**src/rtl/mdio_receptor.sv**
```systemverilog
// mdio_receptor: PHY-side Clause-22 MDIO frame deserializer driving a 32x16 register file.
// Build option MDIO_PHYADDR_FILTER_EN: frames for another PHYADDR are counted out silently.
module mdio_receptor #(
    parameter logic [4:0] PHY_ADDR = 5'd0
) (
    input  logic        clk,
    input  logic        rst,
    input  logic        MDC,
    input  logic        MDIO_OUT,
    input  logic        MDIO_OE,
    input  logic [15:0] RD_DATA,
    output logic        MDIO_IN,
    output logic [4:0]  ADDR,
    output logic [15:0] WR_DATA,
    output logic        WR_STB,
    output logic        RD_REQ,
    output logic        FRAME_ERR,
    output logic        BUSY
);
    typedef enum logic [2:0] {IDLE, HEADER, WRITE, READ, IGNORE} state_e;

    state_e      state_q, state_d;
    logic [5:0]  cnt_q, cnt_d;
    logic [14:0] sr_q, sr_d;
    logic [15:0] tx_q, tx_d;
    logic [15:0] wr_data_q, wr_data_d;
    logic [4:0]  addr_q, addr_d;
    logic        mdc_q, rd_cap_q;
    logic        mdio_in_q, mdio_in_d;
    logic        wr_stb_q, wr_stb_d;
    logic        rd_req_q, rd_req_d;
    logic        ferr_q, ferr_d;

    logic        rise, fall, hdr_ok, addr_match;
    logic [15:0] sr_sh;
    logic [5:0]  cnt_inc;

    assign rise    = MDC & ~mdc_q;
    assign fall    = ~MDC & mdc_q;
    assign sr_sh   = {sr_q, MDIO_OUT};
    assign cnt_inc = cnt_q + 6'd1;
    // sr_sh[13:0] holds ST,OP,PHYADDR,REGADDR on the 14th rise
    assign hdr_ok  = (sr_sh[13:12] == 2'b01) &&
                     ((sr_sh[11:10] == 2'b01) || (sr_sh[11:10] == 2'b10));

`ifdef MDIO_PHYADDR_FILTER_EN
    assign addr_match = (sr_sh[9:5] == PHY_ADDR);
`else
    logic unused_phy_addr;
    assign unused_phy_addr = ^PHY_ADDR;
    assign addr_match      = 1'b1;
`endif

    always_ff @(posedge clk or negedge rst) begin
        if (!rst) begin
            state_q   <= IDLE;
            cnt_q     <= '0;
            sr_q      <= '0;
            tx_q      <= '0;
            wr_data_q <= '0;
            addr_q    <= '0;
            mdc_q     <= 1'b0;
            rd_cap_q  <= 1'b0;
            mdio_in_q <= 1'b0;
            wr_stb_q  <= 1'b0;
            rd_req_q  <= 1'b0;
            ferr_q    <= 1'b0;
        end else begin
            state_q   <= state_d;
            cnt_q     <= cnt_d;
            sr_q      <= sr_d;
            tx_q      <= tx_d;
            wr_data_q <= wr_data_d;
            addr_q    <= addr_d;
            mdc_q     <= MDC;
            rd_cap_q  <= rd_req_q;
            mdio_in_q <= mdio_in_d;
            wr_stb_q  <= wr_stb_d;
            rd_req_q  <= rd_req_d;
            ferr_q    <= ferr_d;
        end
    end

    always_comb begin
        state_d   = state_q;
        cnt_d     = cnt_q;
        sr_d      = sr_q;
        tx_d      = tx_q;
        wr_data_d = wr_data_q;
        addr_d    = addr_q;
        mdio_in_d = mdio_in_q;
        wr_stb_d  = 1'b0;
        rd_req_d  = 1'b0;
        ferr_d    = 1'b0;
        // memory answers one clk after RD_REQ
        if (rd_cap_q) tx_d = RD_DATA;
        case (state_q)
            IDLE: if (rise && MDIO_OE) begin
                sr_d    = sr_sh[14:0];
                cnt_d   = 6'd1;
                state_d = HEADER;
            end
            HEADER: if (rise) begin
                if (!MDIO_OE) begin
                    ferr_d  = 1'b1;
                    state_d = IDLE;
                end else begin
                    sr_d  = sr_sh[14:0];
                    cnt_d = cnt_inc;
                    if (cnt_inc == 6'd14) begin
                        if (!hdr_ok) begin
                            ferr_d  = 1'b1;
                            state_d = IDLE;
                        end else if (!addr_match) begin
                            state_d = IGNORE;
                        end else begin
                            addr_d = sr_sh[4:0];
                            if (sr_sh[11:10] == 2'b01) begin
                                state_d = WRITE;
                            end else begin
                                rd_req_d = 1'b1;
                                state_d  = READ;
                            end
                        end
                    end
                end
            end
            WRITE: if (rise) begin
                if (!MDIO_OE) begin
                    ferr_d  = 1'b1;
                    state_d = IDLE;
                end else begin
                    sr_d  = sr_sh[14:0];
                    cnt_d = cnt_inc;
                    if (cnt_inc == 6'd32) begin
                        wr_data_d = sr_sh;
                        wr_stb_d  = 1'b1;
                        state_d   = IDLE;
                    end
                end
            end
            READ: begin
                if (rise) begin
                    cnt_d = cnt_inc;
                    if (cnt_inc == 6'd32) begin
                        mdio_in_d = 1'b0;
                        state_d   = IDLE;
                    end
                end else if (fall && cnt_q >= 6'd16) begin
                    // first data bit goes out on the fall after the second TA rise
                    mdio_in_d = tx_q[15];
                    tx_d      = {tx_q[14:0], 1'b0};
                end
            end
            IGNORE: if (rise) begin
                cnt_d = cnt_inc;
                if (cnt_inc == 6'd32) state_d = IDLE;
            end
            default: state_d = IDLE;
        endcase
    end

    assign MDIO_IN   = mdio_in_q;
    assign ADDR      = addr_q;
    assign WR_DATA   = wr_data_q;
    assign WR_STB    = wr_stb_q;
    assign RD_REQ    = rd_req_q;
    assign FRAME_ERR = ferr_q;
    assign BUSY      = (state_q != IDLE);
endmodule
```
**config.mk**
```make
export PLATFORM = asap7
export DESIGN_NAME = mdio_receptor
export DESIGN_NICKNAME = d
export VERILOG_FILES = /design/src/rtl/mdio_receptor.sv
export SDC_FILE = /design/constraint.sdc
export NUM_CORES = 1
export LEC_CHECK = 0
export ABC_AREA = 1
export BUFFER_PORTS_ARGS = -buffer_cell BUFx4_ASAP7_75t_R
export CAP_MARGIN = 40
export CORE_AREA = 1 1 10.9 11.1
export CORNER = TC
export DETAILED_ROUTE_END_ITERATION = 7
export DIE_AREA = 0 0 11.9 12.1
export PLACE_DENSITY_LB_ADDON = 0.12
export SLEW_MARGIN = 0
export SYNTH_ARGS = -nofsm -noshare
export SYNTH_HDL_FRONTEND = slang
export SYNTH_SLANG_ARGS = --single-unit
```
**constraint.sdc**
```tcl
# times in ps, capacitances in fF
create_clock -name clk -period 370 [get_ports clk]
set_input_delay 74 -clock clk [delete_from_list [all_inputs] [get_ports clk]]
set_output_delay 74 -clock clk [all_outputs]
set_load 10 [all_outputs]
```
Yosys cells after proc, flatten, opt, wreduce, memory -nomap -nowiden. Cells that the tools add are included.

Flip-flop bits (word level): 67. Logic and storage cells: 96. Input bits: 21.

Equal/unequal tests: 17. $lt $le $gt $ge: 1. Bitwise logic cells: 4. Mux-type cells: 44. Add/sub/neg operators: 1. Reduce and logical (&&, ||, !) cells: 17.

Operators by type and width (number): two-way mux 16 bit (4); two-way mux 15 bit (3); case mux 15 bit (2 select lines) (1); two-way mux 3 bit (8); two-way mux 6 bit (4); two-way mux 1 bit (20); case mux 6 bit (3 select lines) (1); AND reduction 5 bit (3); case mux 3 bit (4 select lines) (1); inequality test 2 x 1 -> 1 bit, second input constant (4); AND reduction 4 bit (2); adder 6 x 1 -> 6 bit, second input constant (1); equality test 3 x 2 -> 1 bit, second input constant (2); equality test 6 x 4 -> 1 bit, second input constant (1); equality test 6 bit, second input constant (1); greater-or-equal comparator 6 x 5 -> 1 bit, second input constant (1); inequality test 2 bit, second input constant (3); nonzero test 3 bit (2); equality test 2 x 1 -> 1 bit, second input constant (2); nonzero test 2 bit (2); OR reduction 2 bit (2); equality test 3 x 1 -> 1 bit, second input constant (1); equality test 3 bit, second input constant (1); logical AND 1 bit (3); 9 further kinds (11).

Logic depth before layout (Yosys ltp). Gate-level depths: netlist of run 1.

Depth after elaboration: 8. Depth in mapped cells: 9. Mapped depth without buffers: 8.

Worst setup path before layout of run 1. No wires, ideal clock.

Kind: register -> register. From: reg state_q[0]. To: reg rd_req_q, in the netlist RD_REQ. Arrival: 250.1 ps. Path buffers: 0. Setup slack: 100.6 ps. Stages on the path, launching flop included: 9. Period minus slack after synthesis: 269.4 ps. Cells stage by stage: DFFASRHQNx1 -> INVx4 -> AND3x4 -> INVx3 -> OR3x2 -> NOR2x2 -> AND2x4 -> INVx4 -> NOR2x2.

Cells in the longest elaborated chain, start to end: 2.

Ends and longest elaborated chain: from (decl) (RTL line 22) `state_e state_q, state_d;`; from (signal assigned) (RTL line 69) `state_q <= state_d;`; equality test 3 x 1 -> 1 bit (RTL line 97) `case (state_q)`; two-way mux 1 bit (RTL line 97); named net rd_req_d (RTL line 31) `logic rd_req_q, rd_req_d;`; to (signal assigned) (RTL line 79) `rd_req_q <= rd_req_d;`; to (decl) (RTL line 31).

The timed path passes the listed nets, and every way through them passes these cells. A chain may end at the register's enable or synchronous reset.

Final worst setup path of run 1.
From: reg state_q[2]. To: out BUSY.

Cells in the longest elaborated chain, start to end: 1.

Ends and longest elaborated chain: nonzero test 3 bit (RTL line 169) `assign BUSY = (state_q != IDLE);`; to (decl) (RTL line 18) `output logic BUSY`.

No other way between the ends.

==> results of run 1 <==
[sequential cells by signal (all words and copies together), names as in the netlist]
name       count
RD_REQ         1
ADDR           5
FRAME_ERR      1
WR_DATA       16
MDIO_IN        1
WR_STB         1
cnt_q          6
sr_q          15
rd_cap_q       1
tx_q          16
mdc_q          1
state_q        3
[metal layers]
metal  part of all wire  vias to the layer above  track usage  wire [um]
M1                    -                     1354            -          -
M2                 0.39                     1878        0.171        331
M3                 0.50                      135        0.152        424
M4                0.068                       40       0.0273         57
M5                0.036                        0       0.0242         30
M6                    0                        0            0          0
M7                    0                        -            0          0
[cell usage after synthesis]
cell type / number
INVx1: 64
NOR2x1: 51
INVx3: 4
OR3x1: 18
AOI211x1: 1
OAI21x1: 13
XOR2x2: 1
BUFx4f: 2
NOR2x2: 3
DFFASRHQNx1: 67
NOR3x1: 2
AOI21x1: 5
BUFx2: 5
AND3x2: 1
TIEHIx1: 1
NAND2x2: 4
OA21x2: 6
AO21x2: 3
BUFx6f: 4
OR4x1: 1
AND2x2: 5
AO21x1: 38
NAND2x1: 20
OR2x2: 1
OR3x2: 2
AND3x1: 33
OA211x2: 1
INVx4: 2
OR2x4: 1
BUFx3: 4
XNOR2x1: 1
AND3x4: 3
NAND3x1: 9
AND2x4: 2
[through the flow]
stage	setup slack (ps)	utilization	hold WS [ps]	total power [mW]
after floorplan	101	-	52.8	0.426
after global placement	48.4	0.623	53.8	0.449
after detailed placement	42.9	0.623	53.6	0.451
after CTS	5.79	0.639	16.1	0.584
after global routing	8.00	0.644	11.0	0.611
final	23.1	0.644	19.5	0.589
[worst max-delay path by stage]
stage	depth (start not counted)	to	slack, ps
2_1_floorplan	8	RD_REQ	101
3_3_place_gp	8	sr_q[6]	48
3_5_place_dp	8	sr_q[12]	43
4_1_cts	3	BUSY	6
5_1_grt	3	BUSY	8
6_report	3	BUSY	23
[final cells by class]
class	instances	area, um2
clock buffers	14	1.43
clock inverters	1	0.0729
fillers	590	34.9
inverters	70	3.27
multi-input cells	225	22.4
flip-flops and latches	67	25.4
well taps	74	2.16
tie cells	67	2.93
repair buffers	55	5.60
[critical path: stages (launching register included)]
cell	delay, ps
DFFASRHQNx1	80
AND3x1	51
INVx1	31
BUFx4	46
[placed cells by master, fill, tap and decap left out, types with 2 or more instances in the layout]
cell          n
AND3x1       33
BUFx2        10
BUFx4        46
DFFASRHQNx1  67
NOR2x1       51
AND2x2        5
BUFx3         7
BUFx8         4
AND2x4        2
OR3x2         2
INVx1        64
NOR3x1        2
BUFx6f        2
NAND3x1       9
OAI21x1      13
NAND2x1      20
INVx3         5
TIEHIx1      67
NOR2x2        3
INVx4         2
AO21x2        3
AOI21x1       5
AO21x1       38
OR3x1        18
NAND2x2       4
AND3x4        3
OA21x2        6
[repair_timing]
item / in CTS / in global routing
setup buffers: 0 / 6
endpoints found under the setup margin: 0 / 1
hold buffers: 0 / 0
[power groups by stage]
stage	Sequential, mW	Combinational (mW)	Clock [mW]
6_report	0.230	0.224	0.135
5_1_grt	0.232	0.234	0.144
4_1_cts	0.232	0.215	0.137
3_5_place_dp	0.238	0.214	0
3_3_place_gp	0.237	0.212	0
2_1_floorplan	0.229	0.197	0
[cells by family (layout without fill, tap and decap cells)]
logic type      after synthesis  count (layout)  synth area share
xor+xnor                      2               2           0.00637
flops                        67              67             0.483
simple gates                156             156             0.293
other cells                   1              67          0.000831
buf+inv                      85             140            0.0912
compound gates               67              67             0.126
==> metrics.csv, run 1 <==
metric,value,unit
dpl hpwl,610,um
Final Hold Fails,0,
Hold EP,mdc_q,
CP Class,reg -> out,
number of diodes,0,
RePlAce Congestion,0.531,
cell area after layout,63.2,um2
crit path capture type,output pin,
Worst-Skew Late Latency,63,ps
yosys warns,1,
root buffer cell,BUFx2,
DP Cell Count,552,
crit path max fanout,6,
vias in the first global route,3264,
Mapped Cells,378,
P_leak,49.2,nW
crit path time final,347,ps
drt initial violations,49,
FF-to-FF path depth,7,
Max-Slew Margin vs Limit,0.490,
antenna-violating nets left,0,
Hold WC Path Type,in -> reg,
# DRC,0,
top post-synthesis cells by area,"DFFASRHQNx1 48%, NOR2x1 8.5%, AO21x1 6.3%",
Worst-path clk slew,32,ps
Reg2Reg Setup Slack,57,ps
CTS tree,done,
clk_skew,5.78,ps
Yosys top cell by area,DFFASRHQNx1,
Nets,516,
Port Buffers,46,
internal power,0.350,mW
Sw Pwr,0.239,mW
Chip Height,12.1,um
share of layout cells above drive strength 1,0.218,
flop and latch count out of synthesis,67,
crit path DAT,273,ps
num ports,47,
Yosys top cell area share,0.483,
crit path launch type,register,
RSZ-0062 raised after global routing,no,
Clk pwr share,0.229,
Hold Crit Start,MDC,
drt first pass iters,3,
cell area power density,9310,nW/um2
worst vdd ir,2.44,mV
CP startpoint,state_q[2],
post-route clock period utilization,0.938,
hold depth,1,
pin count of the biggest net entering global routing,68,
post-cts resize count,0,
global-route wire length before repair,1.42,mm
worst slew pin tran,163,ps
CTS max path bufs,2,
sw frac,0.406,
post-route insts no fill,573,
Flop pwr share,0.391,
fmax,2.88,GHz
WL final,842,um
"Seq/Total Area, Yosys",0.483,
routed len/inst,1.47,um
status,"finished, final reports clean",
Worst R2R Start,mdc_q,
"Area growth, synth to finish",20.2,%
maxcap violations,0,
Die Area,144,um2
row cnt,37,
Die Wd,11.9,um
Pins Over Slew Limit,0,
setup total negative slack,0,ps
WP data required,296,ps
Starting Density,0.536,
"Distinct cells, synth",34,
Avg Inst Size Synth,0.139,um2
DR vias/cell,5.95,
global route overflow,0,
combinational power share,0.380,
RR Endpoint,sr_q[8],
cts bufs inserted,9,
placed cell areas,61.2,um2
Post-Synthesis Cell Area,52.6,um2
DR vias,3407,
final setup fails,0,
gr usage total,0.0758,
CTS sink cnt,67,
CORE AREA,98.2,um2
H-tree levels,3,
Note: power is estimated with default switching activity, not from simulation.
==> inputs of run 2 (changes only) <==
--- a/config.mk
+++ b/config.mk
@@ -8,10 +8,11 @@
 export ABC_AREA = 1
 export BUFFER_PORTS_ARGS = -buffer_cell BUFx4_ASAP7_75t_R
 export CAP_MARGIN = 40
-export CORE_AREA = 1 1 10.9 11.1
+export CORE_AREA = 1 1 12.6 12.8
 export CORNER = TC
+export CTS_CLUSTER_DIAMETER = 25
 export DETAILED_ROUTE_END_ITERATION = 7
-export DIE_AREA = 0 0 11.9 12.1
+export DIE_AREA = 0 0 13.6 13.8
 export PLACE_DENSITY_LB_ADDON = 0.12
 export SLEW_MARGIN = 0
 export SYNTH_ARGS = -nofsm -noshare
==> run 2 against run 1 <==
Final cell count is 2.1% higher. Combinational power shrank 2%. Die area rose by 30%. Register-to-register slack better by 6 ps.
==> metrics.csv, run 2 (synthesized netlist as in run 1, its figures left out) <==
metric,value,unit
final setup fails,0,
global-route wire length before repair,1.45,mm
root buffer cell,BUFx4,
CTS max path bufs,2,
drt initial violations,70,
num ports,47,
post-route clock period utilization,0.940,
M2 Use GR,0.144,
P_leak,49.3,nW
maxcap violations,0,
hold depth,1,
fmax,2.87,GHz
RePlAce Congestion,0.516,
cts bufs inserted,9,
crit path DAT,274,ps
Nets,515,
crit path max fanout,6,
antenna-violating nets left,0,
Hold Crit Start,MDC,
M3 Resource Use GR,0.111,
Starting Density,0.392,
Hold EP,mdc_q,
DR vias/cell,5.72,
RSZ-0062 raised after global routing,no,
DR vias,3345,
CTS tree,done,
Reg2Reg Setup Slack,63,ps
Multi-input gate area,22.4,um2
crit path launch type,register,
Die Wd,13.6,um
FF-to-FF path depth,7,
CP Class,reg -> out,
CP startpoint,state_q[1],
worst vdd ir,2.39,mV
Die Area,188,um2
Port Buffers,46,
most frequent cells in the layout,"67 x DFFASRHQNx1, 67 x TIEHIx1, 64 x INVx1",
setup total negative slack,0,ps
Chip Height,13.8,um
worst slew pin tran,171,ps
# DRC,0,
dpl hpwl,617,um
post-cts resize count,0,
M4 Use GR,0.0170,
Seq. cell area,25.4,um2
CTS sink cnt,67,
global route overflow,0,
Hold WC Path Type,in -> reg,
Final WS setup,22.0,ps
cell area power density,9420,nW/um2
WP data required,296,ps
row cnt,43,
clk_skew,3.60,ps
Worst R2R Start,mdc_q,
RR Endpoint,sr_q[6],
WL final,878,um
number of diodes,0,
share of layout cells above drive strength 1,0.218,
pin count of the biggest net entering global routing,68,
Layout fillers,747,
Most Crowded Layer GR,M2,
status,"finished, final reports clean",
drt first pass iters,3,
routed len/inst,1.50,um
crit path time final,348,ps
crit path capture type,output pin,
H-tree levels,3,
Worst-Skew Late Latency,63,ps
Pins Over Slew Limit,0,
hold_buf cts,0,
Worst-path clk slew,22,ps
CORE AREA,134,um2
Place WS,43.6,ps
Max-Slew Margin vs Limit,0.466,
setup bufs post-CTS,0,
vias in the first global route,3208,
"Area growth, synth to finish",20.9,%
gr usage total,0.0608,
Final Hold Fails,0,
==> run 2: changes by cell type in the layout (fill, tap and decap cells not counted) <==
cell / delta
BUFx10: +1
BUFx2: -8
BUFx4: +9
BUFx6f: -1
BUFx8: -3
INVx3: +1
INVx5: +1
==> run 2: layer usage <==
layer	vias to the layer above	wire length, um
M7	-	0
M6	0	0
M5	0	39
M4	40	50
M3	111	413
M2	1841	375
M1	1353	-
==> run 2: final cells by class <==
type / count / share of cell area
Inverter: 70 / 0.0513
Clock buffer: 13 / 0.0227
Timing Repair Buffer: 54 / 0.0857
Clock inverter: 3 / 0.00390
Tap cell: 86 / 0.0394
Tie cell: 67 / 0.0461
Sequential cell: 67 / 0.399
Multi-Input combinational cell: 225 / 0.352
==> run 2: worst max-delay path, cell delays in order (launching register included) <==
cell	delay, ps
DFFASRHQNx1	80
AND3x1	52
INVx1	31
BUFx4	46
==> run 2: worst max path at each step <==
stage               cells past startpoint       to
floorplan                               8   RD_REQ
global placement                        8  sr_q[6]
detailed placement                      8  sr_q[6]
CTS                                     3     BUSY
global route                            3     BUSY
finish                                  3     BUSY
==> run 2: power breakdown <==
group / total, mW / internal [mW] / switching, mW / leakage, nW
clock network: 0.150 / 0.0729 / 0.0773 / 2.04
registers: 0.230 / 0.192 / 0.0381 / 10.5
logic: 0.219 / 0.0909 / 0.128 / 36.8
total: 0.599 / 0.356 / 0.243 / 49.3
==> run 2: stage by stage <==
stage               utilization  instance area (um2)  hold slack (ps)  std cells  power (mW)
finish                    0.474                 63.6             21.3        585       0.599
global route              0.474                 63.6             16.0        585       0.626
CTS                       0.472                 63.3             18.5        581       0.604
detailed placement        0.459                 61.6             49.9        565       0.453
global placement          0.459                 61.6             49.9        565       0.451
floorplan                     -                 55.5             52.8        444       0.426
